==> src/rtl/bcd_display_scanner_pkg.sv <==
// Shared definitions for the 4-digit BCD display scanner.
// Holds the 7-segment pattern type and the segment constants (gfedcba,
// active-high), the slot count, and the slot-index state type.
package bcd_display_pkg;

  localparam int NUM_SLOTS = 4;

  typedef logic [6:0] seg_t;

  typedef enum logic [1:0] {
    SLOT0 = 2'd0,
    SLOT1 = 2'd1,
    SLOT2 = 2'd2,
    SLOT3 = 2'd3
  } slot_e;

  localparam seg_t SEG_0    = 7'b0111111;
  localparam seg_t SEG_1    = 7'b0000110;
  localparam seg_t SEG_2    = 7'b1011011;
  localparam seg_t SEG_3    = 7'b1001111;
  localparam seg_t SEG_4    = 7'b1100110;
  localparam seg_t SEG_5    = 7'b1101101;
  localparam seg_t SEG_6    = 7'b1111101;
  localparam seg_t SEG_7    = 7'b0000111;
  localparam seg_t SEG_8    = 7'b1111111;
  localparam seg_t SEG_9    = 7'b1101111;
  localparam seg_t SEG_DASH = 7'b1000000;
  localparam seg_t SEG_OFF  = 7'b0000000;

endpackage

==> src/rtl/bcd_display_scanner_if.sv <==
// Signal bundle between a BCD digit source and the display scanner.
//   digits   : {d3,d2,d1,d0} BCD digits, d0 least significant
//   blank_lz : leading-zero blanking enable
//   dp_mask  : decimal point enable per slot
//   seg      : segment bus {g,f,e,d,c,b,a}
//   dp       : decimal point segment
//   an       : one-hot digit select
//   frame    : one-cycle pulse after each snapshot load
// master = the digit source side, slave = the scanner.
interface bcd_display_scanner_if;
  import bcd_display_pkg::*;

  logic [15:0] digits;
  logic        blank_lz;
  logic [3:0]  dp_mask;
  seg_t        seg;
  logic        dp;
  logic [3:0]  an;
  logic        frame;

  modport master (
    output digits, blank_lz, dp_mask,
    input  seg, dp, an, frame
  );

  modport slave (
    input  digits, blank_lz, dp_mask,
    output seg, dp, an, frame
  );

endinterface

==> src/rtl/bcd_display_scanner_bcd_to_7seg.sv <==
// Combinational BCD to 7-segment decoder (gfedcba, active-high).
//   bcd : 4-bit input code
//   seg : segment pattern; codes 10..15 show a dash
module bcd_to_7seg
  import bcd_display_pkg::*;
(
  input  logic [3:0] bcd,
  output seg_t       seg
);

  always_comb begin
    seg = SEG_DASH;
    case (bcd)
      4'd0:    seg = SEG_0;
      4'd1:    seg = SEG_1;
      4'd2:    seg = SEG_2;
      4'd3:    seg = SEG_3;
      4'd4:    seg = SEG_4;
      4'd5:    seg = SEG_5;
      4'd6:    seg = SEG_6;
      4'd7:    seg = SEG_7;
      4'd8:    seg = SEG_8;
      4'd9:    seg = SEG_9;
      default: seg = SEG_DASH;
    endcase
  end

endmodule

==> src/rtl/bcd_display_scanner.sv <==
// Time-multiplexed 4-digit 7-segment scanner.
// Each slot lasts REFRESH_DIV cycles: one blank anti-ghost cycle followed
// by REFRESH_DIV-1 lit cycles. The digits, blanking enable and dp mask are
// snapshotted once per frame so a frame never mixes old and new values.
//   clk, reset : clock and synchronous active-high reset
//   bus        : slave side of bcd_display_scanner_if
module bcd_display_scanner
  import bcd_display_pkg::*;
#(
  parameter int REFRESH_DIV    = 16,
  parameter bit SEG_ACTIVE_LOW = 1'b0,
  parameter bit AN_ACTIVE_LOW  = 1'b0
) (
  input  logic                  clk,
  input  logic                  reset,
  bcd_display_scanner_if.slave  bus
);

  localparam int P_W = $clog2(REFRESH_DIV);
  localparam logic [P_W-1:0] P_LAST = P_W'(REFRESH_DIV - 1);

  logic [P_W-1:0] p_q, p_d;
  slot_e          idx_q, idx_d;
  logic           frame_start;

  logic [15:0]    snap_digits;
  logic           snap_blank_lz;
  logic [3:0]     snap_dp_mask;

  logic [3:0]     cur_digit;
  seg_t           dec_seg;
  logic [3:0]     zero;
  logic [3:0]     lz_blank;
  logic           slot_blank;

  seg_t           seg_n;
  logic [3:0]     an_n;
  logic           dp_n;

  // Slot sequencing: prescaler and slot index
  always_ff @(posedge clk) begin
    if (reset) begin
      p_q   <= '0;
      idx_q <= SLOT0;
    end else begin
      p_q   <= p_d;
      idx_q <= idx_d;
    end
  end

  always_comb begin
    p_d   = p_q + P_W'(1);
    idx_d = idx_q;
    if (p_q == P_LAST) begin
      p_d   = '0;
      idx_d = slot_e'(idx_q + 2'd1);
    end
  end

  assign frame_start = (p_q == '0) && (idx_q == SLOT0);

  // Frame snapshot
  always_ff @(posedge clk) begin
    if (reset) begin
      snap_digits   <= '0;
      snap_blank_lz <= 1'b0;
      snap_dp_mask  <= '0;
    end else if (frame_start) begin
      snap_digits   <= bus.digits;
      snap_blank_lz <= bus.blank_lz;
      snap_dp_mask  <= bus.dp_mask;
    end
  end

  assign cur_digit = snap_digits[{idx_q, 2'b00} +: 4];

  bcd_to_7seg u_dec (
    .bcd (cur_digit),
    .seg (dec_seg)
  );

  // A slot is a leading zero when it and every higher digit are zero;
  // invalid codes are non-zero, so they stop the blanking run.
  always_comb begin
    for (int j = 0; j < NUM_SLOTS; j++) begin
      zero[j] = (snap_digits[4*j +: 4] == 4'd0);
    end
    lz_blank[0] = 1'b0;
    lz_blank[1] = zero[3] & zero[2] & zero[1];
    lz_blank[2] = zero[3] & zero[2];
    lz_blank[3] = zero[3];
  end

  assign slot_blank = snap_blank_lz & lz_blank[idx_q];

  always_comb begin
    seg_n = SEG_OFF;
    an_n  = 4'b0000;
    dp_n  = 1'b0;
    if (p_q != '0) begin
      an_n  = 4'b0001 << idx_q;
      seg_n = slot_blank ? SEG_OFF : dec_seg;
      dp_n  = snap_dp_mask[idx_q];
    end
  end

  // Output registers, polarity applied on the final value only
  always_ff @(posedge clk) begin
    if (reset) begin
      bus.seg   <= {7{SEG_ACTIVE_LOW}};
      bus.dp    <= SEG_ACTIVE_LOW;
      bus.an    <= {4{AN_ACTIVE_LOW}};
      bus.frame <= 1'b0;
    end else begin
      bus.seg   <= seg_n ^ {7{SEG_ACTIVE_LOW}};
      bus.dp    <= dp_n ^ SEG_ACTIVE_LOW;
      bus.an    <= an_n ^ {4{AN_ACTIVE_LOW}};
      bus.frame <= frame_start;
    end
  end

endmodule

==> src/flat_wrapper.sv <==
// flat-port wrapper written by rule: the top's interface ports become plain ports
module bcd_display_scanner_flat import bcd_display_pkg::*;
#(
  parameter int REFRESH_DIV    = 16,
  parameter bit SEG_ACTIVE_LOW = 1'b0,
  parameter bit AN_ACTIVE_LOW  = 1'b0
)
  (clk, reset, bus_digits, bus_blank_lz, bus_dp_mask, bus_seg, bus_dp, bus_an, bus_frame);
  bcd_display_scanner_if bus_i ();
  input  logic clk;
  input  logic reset;
  input wire logic [$bits(bus_i.digits)-1:0] bus_digits;
  input wire logic [$bits(bus_i.blank_lz)-1:0] bus_blank_lz;
  input wire logic [$bits(bus_i.dp_mask)-1:0] bus_dp_mask;
  output wire logic [$bits(bus_i.seg)-1:0] bus_seg;
  output wire logic [$bits(bus_i.dp)-1:0] bus_dp;
  output wire logic [$bits(bus_i.an)-1:0] bus_an;
  output wire logic [$bits(bus_i.frame)-1:0] bus_frame;
  assign bus_i.digits = bus_digits;
  assign bus_i.blank_lz = bus_blank_lz;
  assign bus_i.dp_mask = bus_dp_mask;
  assign bus_seg = bus_i.seg;
  assign bus_dp = bus_i.dp;
  assign bus_an = bus_i.an;
  assign bus_frame = bus_i.frame;
  bcd_display_scanner #(.REFRESH_DIV(REFRESH_DIV), .SEG_ACTIVE_LOW(SEG_ACTIVE_LOW), .AN_ACTIVE_LOW(AN_ACTIVE_LOW)) u_core (.clk(clk), .reset(reset), .bus(bus_i));
endmodule
==> config.mk <==
export PLATFORM = asap7
export DESIGN_NAME = bcd_display_scanner_flat
export DESIGN_NICKNAME = d
export VERILOG_FILES = /design/src/rtl/bcd_display_scanner_pkg.sv /design/src/rtl/bcd_display_scanner_if.sv /design/src/rtl/bcd_display_scanner_bcd_to_7seg.sv /design/src/rtl/bcd_display_scanner.sv /design/src/flat_wrapper.sv
export SDC_FILE = /design/constraint.sdc
export NUM_CORES = 1
export LEC_CHECK = 0
export BUFFER_PORTS_ARGS = -buffer_cell BUFx4_ASAP7_75t_R
export CORE_MARGIN = 1
export CORE_UTILIZATION = 35
export CORNER = TC
export CTS_CLUSTER_SIZE = 28
export DETAILED_ROUTE_END_ITERATION = 10
export HOLD_SLACK_MARGIN = 3.0
export SLEW_MARGIN = 20
export SYNTH_ARGS = -nofsm -noshare
export SYNTH_HDL_FRONTEND = slang
export SYNTH_SLANG_ARGS = --single-unit
export TNS_END_PERCENT = 50
==> constraint.sdc <==
# times in ps, capacitances in fF
create_clock -name clk -period 573 [get_ports clk]
set_clock_uncertainty 20 [all_clocks]
set_input_delay 57.3 -clock clk [delete_from_list [all_inputs] [get_ports clk]]
set_output_delay 57.3 -clock clk [all_outputs]
set_load 0.5 [all_outputs]
==> results of run 1 <==
[path summary, 6_finish.rpt]
path	endpoint	slack, ps	depth (start not counted)
setup / recovery	u_core.snap_digits[4]	206	4
hold / removal	u_core.bus.frame	15	3
setup reg to reg	u_core.snap_digits[4]	206	4
hold reg to reg	u_core.p_q[2]	50	2
[registers in the layout, indices dropped and copies added, names as in the netlist]
signal	flops
u_core.snap_digits	16
u_core.snap_dp_mask	4
u_core.p_q	4
u_core.snap_blank_lz	1
u_core.bus.an	4
u_core.bus.frame	1
u_core.bus.dp	1
u_core.bus.seg	7
u_core.idx_q	2
[cells by family after synthesis]
group	share of synthesized area (%)
buf+inv	8.63
compound gates	25.5
simple gates	21.5
xor+xnor	1.76
flops	42.6
[Yosys cell counts (4+ instances only)]
cell type	number
AND2x2	6
AND3x1	6
OA211x2	30
OAI21x1	4
OR3x1	4
NAND2x1	30
NOR2x1	5
AOI21x1	4
AO21x1	8
OA21x2	5
BUFx2	8
INVx1	25
DFFHQNx1	40
[metal layers]
metal	vias to the layer above	track usage (%)
M1	758	-
M7	-	0
M6	0	0
M5	0	2.12
M3	78	8.51
M2	924	11.2
M4	19	1.91
[layout make-up]
cell class | instances | area (µm²) | area share, %
flip-flops and latches | 40 | 11.7 | 35.5
inverters | 26 | 1.17 | 3.55
repair buffers | 37 | 3.79 | 11.5
clock buffers | 8 | 0.991 | 3.02
well taps | 64 | 1.87 | 5.68
multi-input cells | 125 | 13.4 | 40.7
[critical path, stage by stage (launching register included)]
cell and delay (ps):
DFFHQNx1 121, NAND3x1 111, BUFx6f 52, NAND2x1 13
OA211x2 36
[through the flow]
step                util (%)  std cells  setup WS [ps]  power (µW)
floorplan                  -        204            281         142
global placement        41.8        291            216         152
detailed placement      41.8        291            215         152
CTS                     43.2        300            210         207
global route            43.2        300            193         212
finish                  43.2        300            206         206
[power by group]
| group | switching [µW] | internal (µW) | total [µW] |
|---|---|---|---|
| sequential | 6.71 | 93.9 | 101 |
| combinational | 21.0 | 26.4 | 47.4 |
| clock | 26.6 | 31.0 | 57.6 |
==> impl_metrics.json, run 1 <==
{
  "hold_path.class": "primary input to flop",
  "required_ps": 607,
  "avgSynthCellArea_um2": 0.134,
  "cts_setup_buffers": 0,
  "final_area_um2": 32.8,
  "grt_pass1_vias": 1708,
  "clockBufferDepth": 2,
  "fin_crit_sh_pct": 64.1,
  "hold_ws_ps": 14.7,
  "crit_fanout": 29,
  "m2_length_um": 200,
  "crit_path_start": "u_core.idx_q[1]",
  "synthesis.area_um2": 27.4,
  "die_x_um": 10.8,
  "grt_pass1_wl_um": 754,
  "layout-drive-gt1-share_pct": 41.5,
  "ir_drop_mv": 1.47,
  "portBuffers": 35,
  "start_util_pct": 36.0,
  "path_clk_slew_ps": 37,
  "drc": 0,
  "final_common_cell": "DFFHQNx1",
  "wl_m3_um": 194,
  "synthFlopType": "DFFHQNx1",
  "routed_wl_um": 443,
  "p_leak_uw": 0.0280,
  "core_area_um2": 76.0,
  "endpoint_kind": "flop",
  "yosysWarnings": 1,
  "synth_area_leaders": "DFFHQNx1 43%, OA211x2 13%, NAND2x1 9.6%, INVx1 4.0%, AO211x2 2.6%",
  "cts_tree": "done",
  "cts-buffers-inserted": 5,
  "fillers": 370,
  "grt_start_max_net_pins": 30,
  "drt.antenna.violating_nets": 0,
  "syn-num-nets": 227,
  "fin_nets": 258,
  "netlist_instances": 204,
  "finalMaxSlewViolations": 0,
  "die_h_um": 10.8,
  "cap_violations": 0,
  "synth_top_cell_by_area": "DFFHQNx1",
  "place.detailed.hpwl_um": 334,
  "grt_overflow_total": 0,
  "wl_m4_um": 27,
  "root_buffer": "BUFx2",
  "vias_per_cell": 5.93,
  "dpl_cell_area_um2": 31.8,
  "final.min_clock_period_ps": 367,
  "worstSetupPathType": "flop to flop",
  "hp-start": "reset",
  "setup_viol": 0,
  "num_rows": 32,
  "fin_tns_setup_ps": 0,
  "cts_max_level": 2,
  "cts_resized": 0,
  "worst_slew_margin_rel_pct": 44.8,
  "drt_iter0_drc": 33,
  "area_growth_pct": 19.9,
  "diodes": 0,
  "top_layer_used": "M5",
  "ys_seq_area_share_pct": 42.6,
  "vias": 1779,
  "async_reset_ff_share_pct": 0,
  "cp-start-kind": "flop",
  "holdBufCountCts": 1,
  "place.gp.congestion": 0.497,
  "grt_usage_pct": 4.81,
  "yosysUniqueCellTypes": 28,
  "grt_setup_unrepaired": "no",
  "arrival_ps": 401,
  "cts.sinks": 40,
  "ys_ff_latch": 40,
  "finalHoldViolations": 0,
  "wl_per_cell_um": 1.48,
  "fmax_mhz": 2720,
  "yosys.area.top_type_share_pct": 42.6,
  "die-area_um2": 118,
  "drt_pass1_iterations": 2,
  "power.density_mw_per_mm2": 6260,
  "clkLatencyLatePin_ps": 54,
  "ios": 36,
  "worst_slew_pin_slew_ps": 177,
  "final_cell_mix": "40 x DFFHQNx1, 35 x BUFx4, 30 x NAND2x1, 30 x OA211x2, 25 x INVx1",
  "r2r-start": "u_core.idx_q[1]",
  "status": "finished clean"
}
Note: power is estimated with default switching activity, not from simulation.
==> run 2, diff against run 1 <==
--- a/config.mk
+++ b/config.mk
@@ -5,6 +5,7 @@
 export SDC_FILE = /design/constraint.sdc
 export NUM_CORES = 1
 export LEC_CHECK = 0
+export ABC_AREA = 1
 export BUFFER_PORTS_ARGS = -buffer_cell BUFx4_ASAP7_75t_R
 export CORE_MARGIN = 1
 export CORE_UTILIZATION = 35
==> constraint.sdc (replaced) <==
# times in ps, capacitances in fF
create_clock -name clk -period 320 [get_ports clk]
set_clock_uncertainty 20 [all_clocks]
set_input_delay 32 -clock clk [delete_from_list [all_inputs] [get_ports clk]]
set_output_delay 32 -clock clk [all_outputs]
set_load 0.5 [all_outputs]
==> run 2 against run 1 <==
Compared with the run above: first-iteration DRC count shrank 48%; clock power grew 34%; critical path depth grew 2; cell area grew 18%; area after synthesis grew 10%; wire length grew 5.2%; global-route usage grew 0.17 points; fmax grew 25%; final cell count grew 29%; largest power group unchanged.
==> impl_metrics.json, run 2 <==
{
  "status": "finished clean",
  "ios": 36,
  "fin_tns_setup_ps": 0,
  "grt_start_max_net_pins": 44,
  "drt.antenna.violating_nets": 0,
  "hold_ws_ps": 7.25,
  "num_rows": 34,
  "cts.sinks": 40,
  "grt_pass1_vias": 1987,
  "worstHoldEndpoint": "u_core.p_q[1]",
  "netlist_top_cells_count": "40 x DFFHQNx1, 35 x AOI21x1, 33 x INVx1, 33 x NOR2x1, 26 x OA21x2",
  "final_cell_mix": "48 x BUFx2, 40 x DFFHQNx1, 35 x AOI21x1, 35 x BUFx4",
  "place.gp.congestion": 0.531,
  "ir_drop_mv": 2.00,
  "synthFlopType": "DFFHQNx1",
  "fin_crit_sh_pct": 91.5,
  "fin_nets": 340,
  "required_ps": 343,
  "endpoint_kind": "flop",
  "final.min_clock_period_ps": 293,
  "area_growth_pct": 27.9,
  "place.detailed.hpwl_um": 356,
  "drt_pass1_iterations": 3,
  "r2r-start": "u_core.idx_q[0]",
  "diodes": 0,
  "wl_m4_um": 30,
  "cts_tree": "done",
  "vias_per_cell": 5.20,
  "largest_reg_flops": 16,
  "m2_length_um": 200,
  "dp_cells": 335,
  "hp-start": "reset",
  "final_common_cell": "BUFx2",
  "worstSetupPathType": "flop to flop",
  "worst_slew_margin_rel_pct": 68.9,
  "die-area_um2": 128,
  "cts-buffers-inserted": 5,
  "crit_fanout": 43,
  "min_path_cells": 4,
  "synthesis.area_um2": 30.3,
  "wl_per_cell_um": 1.21,
  "drt_iter0_drc": 17,
  "die_h_um": 11.3,
  "cts_max_level": 2,
  "yosysWarnings": 1,
  "finalHoldViolations": 0,
  "clkLatencyLatePin_ps": 56,
  "vias": 2009,
  "ys_seq_area_share_pct": 38.6,
  "largest-register": "u_core.snap_digits",
  "synth_most_common_cell": "DFFHQNx1",
  "cp-start-kind": "flop",
  "synth_area_leaders": "DFFHQNx1 39%, AOI21x1 13%, NOR2x1 9.5%, OA21x2 8.8%, OAI21x1 5.0%",
  "layoutNonFillerInstCount": 386,
  "clockBufferDepth": 2,
  "path_clk_slew_ps": 41,
  "top_regs": "u_core.snap_digits (16), u_core.bus.seg (7)",
  "avgSynthCellArea_um2": 0.126,
  "synth_top_cell_by_area": "DFFHQNx1",
  "die_x_um": 11.3,
  "hold_path.class": "primary input to flop",
  "grt_pass1_wl_um": 811,
  "dpl_cell_area_um2": 34.9,
  "grt_usage_pct": 4.97,
  "routed_wl_um": 466,
  "portBuffers": 35,
  "cts_resized": 0,
  "synth_compound_area_share_pct": 28.1,
  "cap_violations": 0,
  "finalMaxSlewViolations": 0,
  "setup_viol": 0,
  "synth-xor-area-share_pct": 0,
  "start_util_pct": 35.7,
  "netlist_instances": 240,
  "worst_slew_pin_slew_ps": 99.6,
  "synth_fa_ha_area_share_pct": 0,
  "syn-num-nets": 263,
  "p_leak_uw": 0.0330,
  "final_area_um2": 38.7,
  "yosysUniqueCellTypes": 21,
  "ys_ff_latch": 40,
  "core_area_um2": 84.8,
  "drc": 0,
  "synth_comb_area_leader": "compound AO/OA/AOI/OAI gates",
  "yosys.area.top_type_share_pct": 38.6,
  "wl_m3_um": 214,
  "r2r_cells": 6,
  "rr_endpoint": "u_core.snap_digits[5]",
  "regToRegSetupSlack_ps": 27,
  "layout-drive-gt1-share_pct": 41.2,
  "arrival_ps": 316,
  "root_buffer": "BUFx2",
  "total_power_uw": 344,
  "synth-simple-area-share_pct": 23.2,
  "fmax_mhz": 3420,
  "grt_overflow_total": 0,
  "grt_setup_unrepaired": "no",
  "async_reset_ff_share_pct": 0,
  "power.density_mw_per_mm2": 8880
}
run 2: cell types whose count changed after synthesis, moves of 3 or more:
cell | before | now
AOI21x1 | 4 | 35
OA211x2 | 30 | 0
NOR2x1 | 5 | 33
OA21x2 | 5 | 26
NAND2x1 | 30 | 17
OAI21x1 | 4 | 13
INVx1 | 25 | 33
AO21x1 | 8 | 3
BUFx2 | 8 | 3
AO211x2 | 3 | 0
NAND2x2 | 1 | 4
OR2x2 | 3 | 0
OR4x1 | 3 | 0
run 2: final cells by class:
type                    count  area [µm²]
clock inverters             2       0.175
inverters                  35        1.59
flip-flops and latches     40        11.7
multi-input cells         152        15.5
well taps                  68        1.98
clock buffers               6       0.481
repair buffers             83        7.26
fillers                   436        46.1
run 2: worst max-delay path by stage:
stage / startpoint / to / slack, ps / cells past startpoint
detailed placement: u_core.idx_q[0] / u_core.snap_digits[3] / 38 / 6
CTS: u_core.idx_q[0] / u_core.snap_digits[5] / 33 / 6
floorplan: u_core.idx_q[0] / u_core.bus.seg[1] / 67 / 9
finish: u_core.idx_q[0] / u_core.snap_digits[5] / 27 / 6
global route: u_core.idx_q[0] / u_core.snap_digits[5] / 19 / 6
global placement: u_core.idx_q[0] / u_core.snap_digits[3] / 42 / 6
run 2: cells by family after synthesis:
group | count (synthesis)
simple gates | 75
buf+inv | 48
flops | 40
compound gates | 77
run 2: worst max-delay path, stage by stage (launching register included):
cell,delay [ps]
DFFHQNx1,72
BUFx3,34
NAND2x1,19
OR3x1,37
BUFx6f,30
AOI21x1,22
OA21x2,25
run 2: stage by stage:
step | setup WS, ps | util [%]
after floorplan | 66.5 | -
after global routing | 19.4 | 45.6
after detailed placement | 37.9 | 41.2
after CTS | 33.3 | 45.6
after global placement | 41.7 | 41.2
final | 27.3 | 45.6
run 2: layer usage:
layer  vias up  part of all wire [%]  track usage, %
M1         916                     -               -
M2        1021                    43            11.0
M3          50                    46            9.17
M4          22                   6.4            2.23
M5           0                   4.5            2.08
M6           0                     0               0
M7           -                     0               0
run 2: power breakdown:
| part | total, µW | internal [µW] | switching [µW] | leakage (µW) |
|---|---|---|---|---|
| combinational | 89.1 | 47.4 | 41.7 | 0.0233 |
| clock | 77.1 | 25.0 | 52.2 | 0.000682 |
| sequential | 177 | 165 | 12.1 | 0.00902 |
run 2: timing repair:
item	in CTS	in global routing
setup buffers	0	0
endpoints found under the hold margin	28	0
hold buffers	43	0
==> run 3, diff against run 2 <==
--- a/config.mk
+++ b/config.mk
@@ -13,6 +13,7 @@
 export CTS_CLUSTER_SIZE = 28
 export DETAILED_ROUTE_END_ITERATION = 10
 export HOLD_SLACK_MARGIN = 3.0
+export REMOVE_ABC_BUFFERS = 1
 export SLEW_MARGIN = 20
 export SYNTH_ARGS = -nofsm -noshare
 export SYNTH_HDL_FRONTEND = slang
==> run 3 against run 2 <==
Compared with the run above: via count up 3.1%; worst hold slack improved by 5.0 ps; non-clock buffer count increased by 5; sequential cell count is the same; global-route usage decreased by 0.080 points; die area did not move; fmax is 5.2% lower; setup slack got worse by 16 ps; critical endpoint is now u_core.snap_digits[1].
==> impl_metrics.json, run 3 (synthesis gave the netlist of run 2 again) <==
{
  "status": "finished clean",
  "drc": 0,
  "grt_pass1_vias": 1932,
  "die_x_um": 11.3,
  "final_common_cell": "BUFx2",
  "die_h_um": 11.3,
  "worst_slew_pin_slew_ps": 94.9,
  "grt_overflow_total": 0,
  "cap_violations": 0,
  "crit_buf_inv": 2,
  "clockBufferDepth": 2,
  "crit_chain": "NAND2x1 -> OR3x1 -> BUFx6f -> AOI21x1 -> OA21x2 -> BUFx2",
  "p_leak_uw": 0.0333,
  "cpMaxStageDelayCell": "DFFHQNx1",
  "start_util_pct": 35.7,
  "crit_fanout": 43,
  "place.gp.congestion": 0.567,
  "required_ps": 342,
  "final.min_clock_period_ps": 309,
  "clkLatencyLatePin_ps": 54,
  "wl_m4_um": 39,
  "path_clk_slew_ps": 37,
  "place.detailed.hpwl_um": 354,
  "setup_viol": 0,
  "hold_path.class": "primary input to flop",
  "cts_setup_buffers": 0,
  "m2_length_um": 193,
  "diodes": 0,
  "grt_setup_unrepaired": "no",
  "final_area_um2": 39.0,
  "largest_reg_flops": 16,
  "cts_max_level": 2,
  "final_cell_mix": "54 x BUFx2, 40 x DFFHQNx1, 35 x AOI21x1, 35 x BUFx4",
  "critPathTopFamily": "flip-flops",
  "largest-register": "u_core.snap_digits",
  "portBuffers": 35,
  "dp_cells": 335,
  "drt_pass1_iterations": 3,
  "regToRegSetupSlack_ps": 11,
  "fmax_mhz": 3240,
  "finalMaxSlewViolations": 0,
  "cp-start-kind": "flop",
  "cts_resized": 0,
  "grt_start_max_net_pins": 44,
  "ios": 36,
  "crit_cells": 6,
  "wl_m3_um": 208,
  "cts.sinks": 40,
  "r2r_cells": 6,
  "cts-buffers-inserted": 5,
  "ir_drop_mv": 2.28,
  "root_buffer": "BUFx2",
  "num_rows": 34,
  "worstSetupPathType": "flop to flop",
  "area_growth_pct": 29.1,
  "crit_path_max_incr_delay_ps": 90,
  "vias_per_cell": 5.30,
  "layoutNonFillerInstCount": 391,
  "core_area_um2": 84.8,
  "grt_pass1_wl_um": 816,
  "endpoint_kind": "flop",
  "cts_tree": "done",
  "vias": 2072,
  "worst_slew_margin_rel_pct": 70.4,
  "total_power_uw": 350,
  "min_path_cells": 4,
  "dpl_cell_area_um2": 34.8,
  "routed_wl_um": 461,
  "arrival_ps": 331,
  "die-area_um2": 128,
  "power.density_mw_per_mm2": 8950,
  "fin_crit_sh_pct": 96.5,
  "wl_per_cell_um": 1.18,
  "layout-drive-gt1-share_pct": 42.1,
  "drt.antenna.violating_nets": 0,
  "drt_iter0_drc": 17,
  "grt_usage_pct": 4.89,
  "finalHoldViolations": 0,
  "top_regs": "u_core.snap_digits (16), u_core.bus.seg (7)",
  "fin_nets": 345
}
==> run 3: changes by cell type in the layout (fill, tap and decap cells not counted), sizes merged <==
cell / change
INV: -1
BUF: +6
==> run 3: stage by stage <==
stage                     setup TNS, ps  util [%]  hold WS, ps  worst slack (ps)
after floorplan                   -2398         -         9.41              -105
after global placement                0      41.1         43.0              40.3
after detailed placement              0      41.1         42.6              37.3
after CTS                             0      46.1         9.91              19.6
after global routing                  0      46.1         9.10              1.84
final                                 0      46.1         12.2              11.2
==> run 3: worst paths after layout <==
kind                    from                     to
max          u_core.idx_q[1]  u_core.snap_digits[1]
min reg2reg    u_core.p_q[0]          u_core.p_q[0]
max reg2reg  u_core.idx_q[1]  u_core.snap_digits[1]
min                    reset          u_core.p_q[2]
==> run 3: per-layer routing <==
layer | vias to the layer above | share of wire, % | global-route usage [%]
M4 | 20 | 8.5 | 2.07
M1 | 926 | - | -
M3 | 79 | 45 | 8.92
M7 | - | 0 | 0
M6 | 0 | 0 | 0
M5 | 0 | 4.1 | 1.78
M2 | 1047 | 42 | 11.3
==> run 3: worst register-to-register path, delay by kind of cell (launching register included) <==
kind,cells,stage delay [ps]
buf+inv,2,47
simple gates,2,71
flops,1,90
compound gates,2,70
==> run 3: power breakdown <==
part	switching, µW	total (µW)	internal, µW	leakage (µW)
Sequential	11.8	177	165	0.00902
Clock	47.9	81.2	33.3	0.000793
Combinational	42.4	91.3	48.9	0.0235
==> run 3: timing repair <==
item / 4_1_cts / 5_1_grt
endpoints found under the setup margin: 0 / 0
hold endpoints to repair: 22 / 0
hold buffers: 48 / 0
==> run 3: area by class of cell <==
cell class	count	area (µm²)
clock buffers	7	0.642
multi-input cells	152	15.5
well taps	68	1.98
flip-flops and latches	40	11.7
inverters	35	1.59
fillers	455	45.7
repair buffers	88	7.57
clock inverters	1	0.0729
